--- config.mk ---
export PLATFORM = asap7
export DESIGN_NAME = idli_slice_alu
export DESIGN_NICKNAME = d
export VERILOG_FILES = /design/src/rtl/idli_slice_alu.sv
export SDC_FILE = /design/constraint.sdc
export NUM_CORES = 1
export LEC_CHECK = 0
export ABC_CLOCK_PERIOD_IN_PS = 410
export BUFFER_PORTS_ARGS = -buffer_cell BUFx2_ASAP7_75t_R
export CAP_MARGIN = 20
export CORE_MARGIN = 1
export CORE_UTILIZATION = 33
export CORNER = TC
export DETAILED_ROUTE_END_ITERATION = 7
export SKIP_CTS_REPAIR_TIMING = 1
export SLEW_MARGIN = 20
export SYNTH_ARGS = -nofsm -noshare
export SYNTH_HDL_FRONTEND = slang
export SYNTH_SLANG_ARGS = --single-unit
--- constraint.sdc ---
# times in ps, capacitances in fF
create_clock -name i_clk -period 410 [get_ports i_clk]
set_clock_uncertainty 10 [all_clocks]
set_input_delay 82 -clock i_clk [delete_from_list [all_inputs] [get_ports i_clk]]
set_output_delay 82 -clock i_clk [all_outputs]
set_load 3 [all_outputs]
--- src/rtl/idli_slice_alu.sv ---
// Slice-serial ALU and compare unit: operands stream LSB slice first, one
// registered result slice per cycle, compare/carry reported after the last slice.
module idli_slice_alu #(
  parameter int unsigned SLICE_W    = 4,
  parameter int unsigned NUM_SLICES = 4
) (
  input  logic               i_clk,
  input  logic               i_rst,
  input  logic               i_start,
  input  logic [1:0]         i_alu_op,
  input  logic               i_rhs_inv,
  input  logic [1:0]         i_cmp_op,
  input  logic               i_cmp_sign,
  input  logic [SLICE_W-1:0] i_lhs,
  input  logic [SLICE_W-1:0] i_rhs,
  output logic [SLICE_W-1:0] o_res,
  output logic               o_res_vld,
  output logic               o_busy,
  output logic               o_cout,
  output logic               o_cmp,
  output logic               o_cmp_vld
);

  localparam int unsigned CTR_W = (NUM_SLICES > 2) ? $clog2(NUM_SLICES) : 1;

  typedef enum logic [1:0] {ALU_ADD, ALU_AND, ALU_OR, ALU_XOR} alu_op_t;
  typedef enum logic [1:0] {CMP_EQ, CMP_NE, CMP_LT, CMP_GE}    cmp_op_t;
  typedef enum logic       {S_IDLE, S_RUN}                     state_t;

  state_t             state_q;
  logic [CTR_W-1:0]   ctr_q;
  logic               carry_q;
  logic               ccarry_q;
  logic               eq_q;
  alu_op_t            op_q;
  logic               inv_q;
  cmp_op_t            cmp_op_q;
  logic               sign_q;
  logic [SLICE_W-1:0] res_q;
  logic               res_vld_q;
  logic               cout_q;
  logic               cmp_q;
  logic               cmp_vld_q;

  logic               first;
  logic               active;
  logic               last;
  alu_op_t            op;
  logic               inv;
  cmp_op_t            cmp_op;
  logic               sign;
  logic [SLICE_W-1:0] rhs_eff;
  logic               cin;
  logic               ccin;
  logic               add_c;
  logic [SLICE_W-1:0] add_s;
  logic               sub_c;
  logic [SLICE_W-1:0] sub_s;
  logic [SLICE_W-1:0] res_d;
  logic               eq_d;
  logic               n_flag;
  logic               v_flag;
  logic               lt;
  logic               cmp_d;

  always_comb begin
    first   = (state_q == S_IDLE);
    active  = first ? i_start : 1'b1;
    last    = (state_q == S_RUN) && (ctr_q == CTR_W'(NUM_SLICES - 1));
    op      = first ? alu_op_t'(i_alu_op) : op_q;
    inv     = first ? i_rhs_inv : inv_q;
    cmp_op  = first ? cmp_op_t'(i_cmp_op) : cmp_op_q;
    sign    = first ? i_cmp_sign : sign_q;
    rhs_eff = inv ? ~i_rhs : i_rhs;
    cin     = first ? inv : carry_q;
    ccin    = first ? 1'b1 : ccarry_q;
    {add_c, add_s} = {1'b0, i_lhs} + {1'b0, rhs_eff} + {{SLICE_W{1'b0}}, cin};
    {sub_c, sub_s} = {1'b0, i_lhs} + {1'b0, ~i_rhs} + {{SLICE_W{1'b0}}, ccin};
    res_d = '0;
    case (op)
      ALU_ADD: res_d = add_s;
      ALU_AND: res_d = i_lhs & rhs_eff;
      ALU_OR:  res_d = i_lhs | rhs_eff;
      ALU_XOR: res_d = i_lhs ^ rhs_eff;
      default: res_d = '0;
    endcase
    // The chained difference is zero in every slice exactly when lhs == rhs.
    eq_d   = (first ? 1'b1 : eq_q) & (sub_s == '0);
    n_flag = sub_s[SLICE_W-1];
    v_flag = (i_lhs[SLICE_W-1] != i_rhs[SLICE_W-1]) && (sub_s[SLICE_W-1] != i_lhs[SLICE_W-1]);
    lt     = sign ? (n_flag ^ v_flag) : ~sub_c;
    cmp_d  = 1'b0;
    case (cmp_op)
      CMP_EQ:  cmp_d = eq_d;
      CMP_NE:  cmp_d = ~eq_d;
      CMP_LT:  cmp_d = lt;
      CMP_GE:  cmp_d = ~lt;
      default: cmp_d = 1'b0;
    endcase
  end

  always_ff @(posedge i_clk or posedge i_rst) begin
    if (i_rst) begin
      state_q   <= S_IDLE;
      ctr_q     <= '0;
      carry_q   <= 1'b0;
      ccarry_q  <= 1'b0;
      eq_q      <= 1'b1;
      op_q      <= ALU_ADD;
      inv_q     <= 1'b0;
      cmp_op_q  <= CMP_EQ;
      sign_q    <= 1'b0;
      res_q     <= '0;
      res_vld_q <= 1'b0;
      cout_q    <= 1'b0;
      cmp_q     <= 1'b0;
      cmp_vld_q <= 1'b0;
    end else begin
      res_vld_q <= active;
      cmp_vld_q <= last;
      if (active) begin
        res_q    <= res_d;
        carry_q  <= add_c;
        ccarry_q <= sub_c;
        eq_q     <= eq_d;
      end
      if (first) begin
        if (i_start) begin
          op_q     <= alu_op_t'(i_alu_op);
          inv_q    <= i_rhs_inv;
          cmp_op_q <= cmp_op_t'(i_cmp_op);
          sign_q   <= i_cmp_sign;
          ctr_q    <= CTR_W'(1);
          state_q  <= S_RUN;
        end
      end else if (last) begin
        state_q <= S_IDLE;
        ctr_q   <= '0;
        cmp_q   <= cmp_d;
        cout_q  <= (op == ALU_ADD) ? add_c : 1'b0;
      end else begin
        ctr_q <= ctr_q + CTR_W'(1);
      end
    end
  end

  assign o_res     = res_q;
  assign o_res_vld = res_vld_q;
  assign o_busy    = (state_q == S_RUN);
  assign o_cout    = cout_q;
  assign o_cmp     = cmp_q;
  assign o_cmp_vld = cmp_vld_q;

endmodule

# Yosys cells after proc, flatten, opt, wreduce, memory -nomap -nowiden
# Cells that the tools add are included.
[word_totals] elab_cells=65 output_inout_bits=9 ff_bits=20 inputBits=17
[op_classes] add_sub_neg=5 n_eq_ne=9 n_bitwise=10 reduce_logical=8 muxes=19
[op_table] operator="$pmux 4 s4" count=1
[op_table] operator="$mux 1" count=11
[op_table] operator="$add 4x4->5" count=2
[op_table] operator="$add 5x1->5" count=2
[op_table] operator="$eq 2x2->1 const B" count=5
[op_table] operator="$mux 2" count=5
[op_table] operator="$and 4x4->4" count=1
[op_table] operator="$eq 2x1->1 const B" count=2
[op_table] operator="$logic_not 2->1" count=2
[op_table] operator="$logic_not 4->1" count=1
[op_table] operator="$mux 4" count=1
[op_table] operator="$not 1->1" count=4
[op_table] operator="$not 4->4" count=1
[op_table] operator="$or 4x4->4" count=1
[op_table] operator="$pmux 1 s4" count=1
[op_table] operator="$reduce_and 2->1" count=2
[op_table] operator="$xor 4x4->4" count=1
[op_table] operator="$add 2x1->2 const B" count=1
[op_table] operator="$logic_and 1x1->1" count=2
[op_table] operator="$ne 1x1->1" count=2
[op_table] operator="$reduce_bool 2->1" count=1
[op_table] operator="$and 1x1->1" count=1
[op_table] operator="$xor 1x1->1" count=1

# Longest topological paths before layout
# Gate-level depths: netlist (run 1).
[depth] word_depth=9 mapped_depth=14 ltp_nobuf=12

# Worst setup path after synthesis (run 1)
# OpenSTA, ideal clock, no wires.
[synth_timing] path_kind="input to register" start="input port i_rhs_inv" end="register res_q[2] (netlist: o_res[2])" setup_ps=8.7 slack_ps=6.6 required_time_ps=391.3 n_path_buf=0 cell_stages=10 arrival_ps=384.7 path_cell_list="INVx1 NAND2x1 AND2x2 XNOR2x2 FAx1 FAx1 OR4x1 OA211x2 OA222x2 AO32x1"
[synth_via] elab_chain_cells=5 elab_cells_between_ends=9 cone_classes="add/sub: 2; mux: 4; bitwise: 3"
[synth_rtl] item="start, declared" line="11" source="input logic i_rhs_inv,"
[synth_rtl] item="$mux 1 (*)" line="71" source="inv = first ? i_rhs_inv : inv_q;"
[synth_rtl] item="$mux 4" line="74" source="rhs_eff = inv ? ~i_rhs : i_rhs;"
[synth_rtl] item="$add 4x4->5" line="77" source="{add_c, add_s} = {1'b0, i_lhs} + {1'b0, rhs_eff} + {{SLICE_W{1'b0}}, cin};"
[synth_rtl] item="$add 5x1->5" line="77"
[synth_rtl] item="$pmux 4 s4 (*)" line="80" source="case (op)"
[synth_rtl] item="end signal, assigned" line="122" source="res_q <= res_d;"
[synth_rtl] item="end, declared" line="39" source="logic [SLICE_W-1:0] res_q;"
# Every way passes the cells marked *; elsewhere a longest branch is shown, timed or not.
# A chain may end at the register's enable or synchronous reset.

# Worst setup path after layout (run 1)
[layout_timing] start="register state_q (netlist: o_busy)" end="register res_q[3] (netlist: o_res[3])"
[layout_via] elab_chain_cells=5 elab_cells_between_ends=15 cone_classes="add/sub: 2; eq/ne: 3; mux: 6; bitwise: 3; reduce/logical: 1"
[layout_rtl] item="start, declared" line="30" source="state_t state_q;"
[layout_rtl] item="start signal, assigned" line="104" source="state_q <= S_IDLE;"
[layout_rtl] item="start signal, assigned" line="134" source="state_q <= S_RUN;"
[layout_rtl] item="start signal, assigned" line="137" source="state_q <= S_IDLE;"
[layout_rtl] item="$mux 1" line="71"
[layout_rtl] item="$mux 4" line="74"
[layout_rtl] item="$add 4x4->5" line="77"
[layout_rtl] item="$add 5x1->5" line="77"
[layout_rtl] item="$pmux 4 s4" line="80"
# Parallel ways exist; a longest one is shown, timed or not.

==> results by group, run 1 <==
Global route
  • GRT Util Overall: 0.0564
  • Vias in the first global route: 1653
  • First-pass GRT wire length: 799 µm
  • Largest net degree at the start of global routing: 21
  • Total gr overflow: 0

Critical path
  • Critical path launch point type: flop
  • Required time worst endpoint: 435 ps
  • Crit path capture type: flop
  • Family with the most delay on the worst path: adder cells
  • Critical path buffers and inverters: 3
  • WS Path Type: flop to flop
  • Worst r2r dst: o_res[3]$_DFFE_PP0P_
  • Setup slack, reg-to-reg: 2 ps
  • Slowest CP cell: DFFASRHQNx1
  • Critical-path cell list: BUFx6f, INVx6, NAND2x2, AND2x4, XNOR2x2, FAx1, MAJx2, MAJx2, FAx1, INVx1, AO32x1, OA31x2
  • Arr. time, crit path: 433 ps
  • Critical-path maximum fanout: 5
  • Reg2reg path depth: 12
  • Critical register-to-register path startpoint: o_busy$_DFF_PP0_
  • Max incr delay on CP: 67 ps

CTS
  • CTS sink cnt: 20
  • H-tree depth: 1
  • Clk slew on worst S/H paths: 40 ps
  • CTS max path bufs: 2
  • Clock Latency Late Sink: 49 ps
  • CTS tree: built
  • CTS buffer count: 3
  • Clock root buffer: BUFx2

Die
  • Initial core utilization: 0.346
  • Row Count: 30
  • Die Width: 10.4 µm
  • Total Die Area: 109 µm²
  • Num ports: 26
  • Die height: 10.4 µm
  • Core footprint: 67.8 µm²

Power
  • Leak Pwr: 19.3 nW
  • Peak VDD IR: 2.73 mV
  • Cell area power density: 15900 mW/mm²

Yosys
  • Cells after Synth: 182
  • Yosys reg bits: 20
  • Ys Warns: 1
  • Predominant post-synthesis flop cell: DFFASRHQNx1
  • Post-synthesis sequential area ratio: 0.323
  • Cell taking the most area after synthesis: DFFASRHQNx1
  • Ys async rst share: 1.00
  • Synth unique cells: 35
  • Syn avg cell area: 0.129 µm²
  • Netlist Area Pre-Place: 23.5 µm²
  • Top cells by area, synth: DFFASRHQNx1, NAND2x1, INVx1
  • Top cells by count, synth: INVx1, DFFASRHQNx1, NAND2x1
  • Most instantiated library cell after synthesis: INVx1
  • Share of the synthesized area in the top cell type: 0.323

Timing
  • Setup ws final: 2.31 ps
  • Hold Fails Final Rpt: 0
  • Max_slew headroom: 0.672
  • Final Setup Violations: 0
  • F_max: 2.45 GHz
  • RSZ-0062 raised after global routing: true
  • Crit share post-route: 0.994
  • Final hold slack: 36.8 ps
  • Pins Over Slew Limit: 0
  • Crit path time final: 408 ps
  • Slew @ Worst Pin: 105 ps

Placed design
  • Pre-CTS setup slack: -16.5 ps
  • Port Buffers: 25
  • Final RePlAce weighted congestion: 0.521
  • Post-DP HPWL: 383 µm

Route
  • Final WL: 489 µm
  • Vias/cell: 5.99
  • Routed length per instance: 1.63 µm
  • DR vias: 1797
  • Post-route ant nets: 0
  • DR pass1 iterations: 3
  • DRC: 0
  • DRT iter0 DRCs: 34

Layout
  • Share of cells above drive strength 1: 0.383
  • Ant. Diodes: 0
  • Layout area overhead: 24.7%
  • Nets: 264

Run
  • Max Cap Viol: 0

Hold path
  • Worst min-delay path startpoint: i_cmp_op[0]
  • Worst Hold End: cmp_op_q[0]$_DFFE_PP0P_
  • Worst Hold Depth: 2
  • Worst min path class: primary input to flop

Status
  • Status: finished, final reports clean
==> power breakdown <==
| group | total (mW) | internal, mW | leakage [nW] | switching (mW) |
|---|---|---|---|---|
| combinational | 0.319 | 0.158 | 15.5 | 0.161 |
| sequential | 0.116 | 0.0964 | 3.60 | 0.0193 |
| clock | 0.0293 | 0.00866 | 0.281 | 0.0206 |
| total | 0.464 | 0.263 | 19.3 | 0.201 |
==> logic make-up after synthesis <==
kind of cell	Yosys count	synth area share
other	1	0.00186
AND/OR/NAND/NOR	63	0.265
buffers and inverters	40	0.0901
XOR/XNOR	4	0.0273
adder cells (fa/ha/maj)	10	0.0746
AO/OA/AOI/OAI	44	0.218
flip-flops	20	0.323
==> through the flow <==
stage          instances  power (mW)  area (µm²)   util  setup TNS, ps
6_report             300       0.464        29.3  0.432              0
5_1_grt              300       0.482        29.3  0.432          -11.6
4_1_cts              295       0.446        28.5  0.421          -30.0
3_5_place_dp         291       0.418        28.2  0.416          -32.6
3_3_place_gp         291       0.417        28.2  0.416          -24.4
2_1_floorplan        201       0.368        24.3      -              0
==> layout by cell type (no fill, tap or decap), types with 2 or more instances in the layout <==
| master | Yosys | layout |
|---|---|---|
| AND2x4 | 2 | 4 |
| AO221x1 | 2 | 2 |
| AO21x1 | 8 | 8 |
| AOI21x1 | 5 | 5 |
| AND4x1 | 4 | 4 |
| XNOR2x2 | 4 | 4 |
| MAJx2 | 4 | 4 |
| AO32x1 | 4 | 4 |
| DFFASRHQNx1 | 20 | 20 |
| FAx1 | 6 | 6 |
| OR5x1 | 2 | 2 |
| OAI21x1 | 5 | 5 |
| BUFx3 | 0 | 13 |
| TIEHIx1 | 1 | 20 |
| OR3x1 | 7 | 7 |
| INVx1 | 32 | 31 |
| INVx2 | 2 | 3 |
| NAND2x1 | 17 | 16 |
| AND3x1 | 11 | 11 |
| OA211x2 | 2 | 2 |
| OA31x2 | 2 | 2 |
| OA21x2 | 13 | 13 |
| AND2x2 | 8 | 6 |
| NAND2x2 | 2 | 3 |
| BUFx2 | 3 | 28 |
| OR2x2 | 4 | 4 |
| AND5x1 | 2 | 2 |
==> routing by layer <==
| metal | vias up | GRT usage | routed length, µm |
|---|---|---|---|
| M6 | 0 | 0 | 0 |
| M2 | 979 | 0.139 | 201 |
| M3 | 104 | 0.107 | 230 |
| M7 | - | 0 | 0 |
| M1 | 701 | - | - |
| M4 | 13 | 0.0170 | 50 |
| M5 | 0 | 0.0115 | 7 |
==> worst register-to-register path, stage by stage (launching register included) <==
cell         delay (ps)
DFFASRHQNx1          67
BUFx6f               25
INVx6                13
NAND2x2              11
AND2x4               22
XNOR2x2              31
FAx1                 31
MAJx2                39
MAJx2                31
FAx1                 50
INVx1                12
AO32x1               25
OA31x2               27
==> area by class of cell <==
class | count | area [µm²]
inverter | 35 | 1.65
tie | 20 | 0.875
clock inverter | 1 | 0.0729
sequential | 20 | 7.58
tap | 60 | 1.75
clock buffer | 3 | 0.219
fill | 373 | 38.5
multi-input combinational | 121 | 13.9
timing repair buffer | 40 | 3.22
==> worst max path at each step <==
stage / end / start / slack (ps) / cells after the start
2_1_floorplan: o_res[2]$_DFFE_PP0P_ / i_rhs_inv / 7 / 10
3_3_place_gp: o_res[2]$_DFFE_PP0P_ / i_rhs_inv / -13 / 11
3_5_place_dp: o_res[2]$_DFFE_PP0P_ / i_rhs_inv / -17 / 11
4_1_cts: o_res[2]$_DFFE_PP0P_ / o_busy$_DFF_PP0_ / -15 / 10
5_1_grt: o_res[3]$_DFFE_PP0P_ / o_busy$_DFF_PP0_ / -11 / 12
6_report: o_res[3]$_DFFE_PP0P_ / o_busy$_DFF_PP0_ / 2 / 12
==> state kept, by name, summed over array words and instances (netlist names) <==
register and flops:
o_res 4, cmp_op_q 2, ctr_q 2, op_q 2
carry_q 1, ccarry_q 1, eq_q 1, inv_q 1
o_busy 1, o_cmp 1, o_cmp_vld 1, o_cout 1
o_res_vld 1, sign_q 1
(Power assumes the default switching activity.)
==> run 2: changes to the inputs <==
--- a/config.mk
+++ b/config.mk
@@ -12,6 +12,7 @@
 export CORE_UTILIZATION = 33
 export CORNER = TC
 export DETAILED_ROUTE_END_ITERATION = 7
+export GPL_TIMING_DRIVEN = 0
 export SKIP_CTS_REPAIR_TIMING = 1
 export SLEW_MARGIN = 20
 export SYNTH_ARGS = -nofsm -noshare
==> run 2 against run 1 <==
  * The flow now finishes with violations (setup timing)
  * Sequential power is essentially flat
  * Register-to-register slack lost 14 ps
  * Critical path type unchanged
  * Sequential share of layout area grew 0.43 points
  * Critical path depth is the same
  * Final area shrank 1.6%
  * Clock-buffer cell count is the same
  * Die area is the same
  * Power shrank 1.9%
  * Non-clock buffer count shrank 6
==> results by group, run 2 (synthesis gave the netlist of run 1 again) <==
Status
  • Status: finished, violations left (was finished, final reports clean)
  • Failing checks: setup timing

Power
  • Clk pwr share: 0.063 (about the same)
  • Combinational Power Share: 0.681 (was 0.687)
  • Seq pwr share: 0.256 (was 0.249)
  • Leak Pwr: 18.7 nW (was 19.3 nW)
  • Peak VDD IR: 2.52 mV (was 2.73 mV)
  • Tot Pwr: 0.455 mW (was 0.464 mW)
  • Net Sw Frac: 0.436 (was 0.434)
  • Pint: 0.256 mW (was 0.263 mW)
  • Cell area power density: 15800 mW/mm² (was 15900 mW/mm²)
  • Switching power: 0.198 mW (was 0.201 mW)

Die
  • Die height: 10.4 µm (unchanged)
  • Row Count: 30 (unchanged)
  • Num ports: 26 (unchanged)
  • Core footprint: 67.8 µm² (unchanged)
  • Die Width: 10.4 µm (unchanged)
  • Initial core utilization: 0.346 (unchanged)
  • Total Die Area: 109 µm² (unchanged)

Critical path
  • Required time worst endpoint: 434 ps (was 435 ps)
  • Critical-path maximum fanout: 8 (was 5)
  • Arr. time, crit path: 446 ps (was 433 ps)
  • Critical path launch point type: flop (unchanged)
  • WS Path Type: flop to flop (unchanged)
  • Crit path capture type: flop (unchanged)
  • Reg2reg path depth: 12 (unchanged)
  • Setup slack, reg-to-reg: -12 ps (was 2 ps)

Run
  • Max Cap Viol: 0 (unchanged)

Route
  • DR vias: 1759 (was 1797)
  • Vias/cell: 5.98 (was 5.99)
  • DRT iter0 DRCs: 23 (was 34)
  • Final WL: 474 µm (was 489 µm)
  • Routed length per instance: 1.61 µm (was 1.63 µm)
  • DRC: 0 (unchanged)
  • DR pass1 iterations: 4 (was 3)
  • Post-route ant nets: 0 (unchanged)

Layout
  • Layout fillers: 396 (was 373)
  • Commonest non-fill, non-tap cell in the layout: INVx1 (unchanged)
  • Share of cells above drive strength 1: 0.372 (was 0.383)
  • Layout area overhead: 22.7% (was 24.7%)
  • Ant. Diodes: 0 (unchanged)
  • Nets: 258 (was 264)
  • Commonest cells after routing, fill and taps aside: INVx1, BUFx2, DFFASRHQNx1, TIEHIx1, NAND2x1 (unchanged)
  • Flip-flop count of the largest register after layout: 4 (unchanged)

Global route
  • Largest net degree at the start of global routing: 21 (unchanged)
  • Vias in the first global route: 1610 (was 1653)
  • GRT Util Overall: 0.0539 (was 0.0564)
  • Total gr overflow: 0 (unchanged)
  • First-pass GRT wire length: 756 µm (was 799 µm)

Timing
  • Max_slew headroom: 0.456 (was 0.672)
  • Crit share post-route: 1.03 (was 0.994)
  • Crit path time final: 422 ps (was 408 ps)
  • Final hold slack: 38.6 ps (was 36.8 ps)
  • Setup ws final: -11.7 ps (was 2.31 ps)
  • F_max: 2.37 GHz (was 2.45 GHz)
  • Final Setup Violations: 3 (was 0)
  • Pins Over Slew Limit: 0 (unchanged)
  • RSZ-0062 raised after global routing: true (unchanged)
  • Hold Fails Final Rpt: 0 (unchanged)
  • Slew @ Worst Pin: 174 ps (was 105 ps)

CTS
  • Clock root buffer: BUFx2 (unchanged)
  • CTS buffer count: 3 (unchanged)
  • CTS max path bufs: 2 (unchanged)
  • CTS tree: built (unchanged)
  • CTS sink cnt: 20 (unchanged)
  • Clock Latency Late Sink: 48 ps (was 49 ps)
  • Clk slew on worst S/H paths: 38 ps (was 40 ps)
  • H-tree depth: 1 (unchanged)

Placed design
  • Post-DP HPWL: 369 µm (was 383 µm)
  • Final RePlAce weighted congestion: 0.532 (was 0.521)
  • Pre-CTS setup slack: -30.0 ps (was -16.5 ps)
  • Port Buffers: 24 (was 25)

Hold path
  • Worst Hold Depth: 2 (unchanged)
  • Worst min path class: primary input to flop (unchanged)
run 2: changes by cell type in the layout (fill, tap and decap cells not counted), sizes merged:
cell	before	now
BUF	43	37
run 2: cell type report:
cell class                 instances  area (µm²)  area share
buffer                             5       0.510      0.0177
clock buffer                       3       0.219     0.00760
clock inverter                     1      0.0729     0.00253
inverter                          35        1.63      0.0567
multi-input combinational        121        14.0       0.485
sequential                        20        7.58       0.263
tap                               60        1.75      0.0608
tie                               20       0.875      0.0304
timing repair buffer              29        2.19      0.0760
run 2: critical path, stage by stage, from the launching register on:
cell and delay [ps]:
DFFASRHQNx1 67, BUFx6f 27, INVx6 13, NAND2x2 10, AND2x4 23, XNOR2x2 33
FAx1 31, MAJx2 38, MAJx2 30, FAx1 53, INVx1 12, AO32x1 28
OA31x2 28
run 2: final timing paths:
kind / from / end
max: o_busy$_DFF_PP0_ / o_res[3]$_DFFE_PP0P_
min: i_cmp_op[0] / cmp_op_q[0]$_DFFE_PP0P_
max reg2reg: o_busy$_DFF_PP0_ / o_res[3]$_DFFE_PP0P_
min reg2reg: o_res[2]$_DFFE_PP0P_ / o_res[2]$_DFFE_PP0P_
max in group asynchronous: i_rst / eq_q$_DFFE_PP1P_
min in group asynchronous: i_rst / o_res_vld$_DFF_PP0_
run 2: per-layer routing:
| metal | global-route usage | wire length (µm) |
|---|---|---|
| M5 | 0.0154 | 12 |
| M6 | 0 | 0 |
| M3 | 0.101 | 228 |
| M4 | 0.0159 | 37 |
| M7 | 0 | 0 |
| M2 | 0.131 | 196 |
run 2: per-stage QoR:
stage / TNS [ps] / cell area (µm²) / instances / utilization
after floorplan: 0 / 24.3 / 201 / -
after global placement: -73.2 / 27.8 / 285 / 0.410
after detailed placement: -77.6 / 27.8 / 285 / 0.410
after CTS: -48.0 / 28.1 / 289 / 0.414
after global routing: -71.4 / 28.8 / 294 / 0.425
final: -25.9 / 28.8 / 294 / 0.425
run 2: power groups by stage:
stage,clock (mW),combinational (mW),sequential (mW)
3_5_place_dp,0,0.293,0.118
6_report,0.0285,0.310,0.117
2_1_floorplan,0,0.253,0.116
4_1_cts,0.0294,0.293,0.116
3_3_place_gp,0,0.292,0.118
5_1_grt,0.0308,0.324,0.118
==> run 3: changes to the inputs <==
--- a/config.mk
+++ b/config.mk
@@ -8,11 +8,11 @@
 export ABC_CLOCK_PERIOD_IN_PS = 410
 export BUFFER_PORTS_ARGS = -buffer_cell BUFx2_ASAP7_75t_R
 export CAP_MARGIN = 20
-export CORE_MARGIN = 1
-export CORE_UTILIZATION = 33
+export CORE_UTILIZATION = 52
 export CORNER = TC
 export DETAILED_ROUTE_END_ITERATION = 7
 export GPL_TIMING_DRIVEN = 0
+export PLACE_DENSITY = 0.78
 export SKIP_CTS_REPAIR_TIMING = 1
 export SLEW_MARGIN = 20
 export SYNTH_ARGS = -nofsm -noshare
==> run 3 against run 2 <==
  * The flow still finishes with violations (setup timing)
  * Non-clock buffer count up 4
  * Worst setup slack better by 2.2 ps
  * Combinational power up 2%
  * Final area down 0.20%
  * Global-route usage up 2.0 points
  * Final cell count down 2.7%
  * Via count up 1.4%
  * Maximum frequency up 0.53%
  * Sequential power about the same
  * Critical endpoint is now o_res[2]$_DFFE_PP0P_
  * Largest power group unchanged
==> results by group, run 3 (synthesis gave the netlist of run 1 again) <==
Status
  • Status: finished, violations left (unchanged)
  • Failing checks: setup timing (unchanged)

Power
  • Peak VDD IR: 3.04 mV (was 2.52 mV)
  • Clk pwr share: 0.060 (was 0.063)
  • Leak Pwr: 19.1 nW (was 18.7 nW)
  • Cell area power density: 16000 mW/mm² (was 15800 mW/mm²)
  • Combinational Power Share: 0.686 (was 0.681)
  • Switching power: 0.198 mW (about the same)
  • Net Sw Frac: 0.429 (was 0.436)
  • Seq pwr share: 0.254 (was 0.256)
  • Tot Pwr: 0.461 mW (was 0.455 mW)
  • Pint: 0.263 mW (was 0.256 mW)

Route
  • DRT iter0 DRCs: 33 (was 23)
  • Post-route ant nets: 0 (unchanged)
  • DR vias: 1783 (was 1759)
  • DR pass1 iterations: 3 (was 4)
  • Routed length per instance: 1.52 µm (was 1.61 µm)
  • DRC: 0 (unchanged)
  • Final WL: 435 µm (was 474 µm)
  • Vias/cell: 6.23 (was 5.98)

Die
  • Num ports: 26 (unchanged)
  • Core footprint: 43.0 µm² (was 67.8 µm²)
  • Total Die Area: 76.0 µm² (was 109 µm²)
  • Die height: 8.72 µm (was 10.4 µm)
  • Row Count: 24 (was 30)
  • Initial core utilization: 0.545 (was 0.346)
  • Die Width: 8.72 µm (was 10.4 µm)

CTS
  • H-tree depth: 1 (unchanged)
  • CTS sink cnt: 20 (unchanged)
  • Clock root buffer: BUFx2 (unchanged)
  • CTS max path bufs: 2 (unchanged)
  • Clock Latency Late Sink: 49 ps (was 48 ps)
  • Clk slew on worst S/H paths: 39 ps (was 38 ps)
  • CTS tree: built (unchanged)
  • CTS buffer count: 3 (unchanged)

Layout
  • Finished Core Util: 0.667 (was 0.425)
  • Layout fillers: 228 (was 396)
  • Flip-flop count of the largest register after layout: 4 (unchanged)
  • Nets: 262 (was 258)
  • Share of cells above drive strength 1: 0.378 (was 0.372)
  • Ant. Diodes: 0 (unchanged)
  • Final non-filler cell total: 286 (was 294)
  • Commonest cells after routing, fill and taps aside: INVx1, BUFx2, DFFASRHQNx1, TIEHIx1, NAND2x1 (unchanged)
  • Layout area overhead: 22.4% (was 22.7%)
  • Commonest non-fill, non-tap cell in the layout: INVx1 (unchanged)

Critical path
  • Required time worst endpoint: 447 ps (was 434 ps)
  • Critical-path maximum fanout: 6 (was 8)
  • Arr. time, crit path: 457 ps (was 446 ps)
  • Critical path launch point type: flop (unchanged)
  • Crit path capture type: flop (unchanged)
  • WS Path Type: flop to flop (unchanged)

Timing
  • Crit path time final: 419 ps (was 422 ps)
  • F_max: 2.38 GHz (was 2.37 GHz)
  • Final hold slack: 39.4 ps (was 38.6 ps)
  • RSZ-0062 raised after global routing: true (unchanged)
  • Final Setup Violations: 3 (unchanged)
  • Pins Over Slew Limit: 0 (unchanged)
  • Crit share post-route: 1.02 (was 1.03)
  • Setup Total Neg Slack: -19.9 ps (was -25.9 ps)
  • Slew @ Worst Pin: 175 ps (was 174 ps)
  • Max_slew headroom: 0.454 (was 0.456)
  • Setup ws final: -9.44 ps (was -11.7 ps)
  • Hold Fails Final Rpt: 0 (unchanged)

Global route
  • Grt M2 use: 0.174 (was 0.131)
  • Largest net degree at the start of global routing: 21 (unchanged)
  • M3 usage: 0.146 (was 0.101)
  • GRT Util Overall: 0.0742 (was 0.0539)
  • Vias in the first global route: 1643 (was 1610)
  • Global route hottest layer: M2 (unchanged)
  • Total gr overflow: 0 (unchanged)
  • Global-route M4 utilization: 0.0236 (was 0.0159)
  • First-pass GRT wire length: 735 µm (was 756 µm)

Placed design
  • Final RePlAce weighted congestion: 0.513 (was 0.532)
  • Placed cells: 273 (was 285)
  • Port Buffers: 24 (unchanged)
  • Post-DP HPWL: 339 µm (was 369 µm)

Run
  • Max Cap Viol: 0 (unchanged)

Hold path
  • Worst min path class: primary input to flop (unchanged)
run 3: cell types whose count changed in the layout (fill, tap and decap cells not counted):
cell / before / now
BUFx3: 5 / 9
NAND2x1: 14 / 15
NAND2x2: 5 / 4
run 3: worst max-delay path, stage by stage (launching register included):
cell	delay (ps)
DFFASRHQNx1	66
BUFx6f	26
NAND2x1	19
AND2x4	25
XNOR2x2	40
FAx1	42
FAx1	47
OR4x1	44
OA211x2	36
OA222x2	30
AO32x1	31
run 3: worst paths after layout:
| kind | depth (start not counted) | slack (ps) | endpoint | from |
|---|---|---|---|---|
| worst max-delay path | 10 | -9 | o_res[2]$_DFFE_PP0P_ | o_busy$_DFF_PP0_ |
| worst min-delay path | 2 | 39 | op_q[1]$_DFFE_PP0P_ | i_alu_op[1] |
| worst max register to register | 10 | -9 | o_res[2]$_DFFE_PP0P_ | o_busy$_DFF_PP0_ |
| worst min register to register | 2 | 56 | o_res[2]$_DFFE_PP0P_ | o_res[2]$_DFFE_PP0P_ |
| max in group asynchronous | 2 | 256 | eq_q$_DFFE_PP1P_ | i_rst |
| min in group asynchronous | 2 | 61 | o_cmp_vld$_DFF_PP0_ | i_rst |
run 3: cell type report:
class / instances / area (µm²) / share of cell area
multi-input combinational: 121 / 13.9 / 0.484
sequential: 20 / 7.58 / 0.264
timing repair buffer: 33 / 2.54 / 0.0883
inverter: 35 / 1.63 / 0.0569
tap: 48 / 1.40 / 0.0487
tie: 20 / 0.875 / 0.0305
buffer: 5 / 0.510 / 0.0178
clock buffer: 3 / 0.219 / 0.00761
clock inverter: 1 / 0.0729 / 0.00254
run 3: routing by layer:
| metal | share of wire | routed length [µm] |
|---|---|---|
| M2 | 0.37 | 162 |
| M3 | 0.47 | 204 |
| M4 | 0.14 | 60 |
| M5 | 0.016 | 7 |
| M6 | 0 | 0 |
| M7 | 0 | 0 |
run 3: power groups by stage:
stage / sequential (mW) / clock [mW] / combinational (mW)
after floorplan: 0.116 / 0 / 0.253
after global placement: 0.118 / 0 / 0.289
after detailed placement: 0.118 / 0 / 0.291
after CTS: 0.116 / 0.0285 / 0.291
after global routing: 0.119 / 0.0300 / 0.331
final: 0.117 / 0.0278 / 0.316
run 3: stage by stage:
step,area [µm²],setup WS [ps]
finish,28.7,-9.44
global route,28.7,-22.9
CTS,27.7,-19.7
detailed placement,27.4,-29.0
global placement,27.4,-28.1
floorplan,24.3,6.65
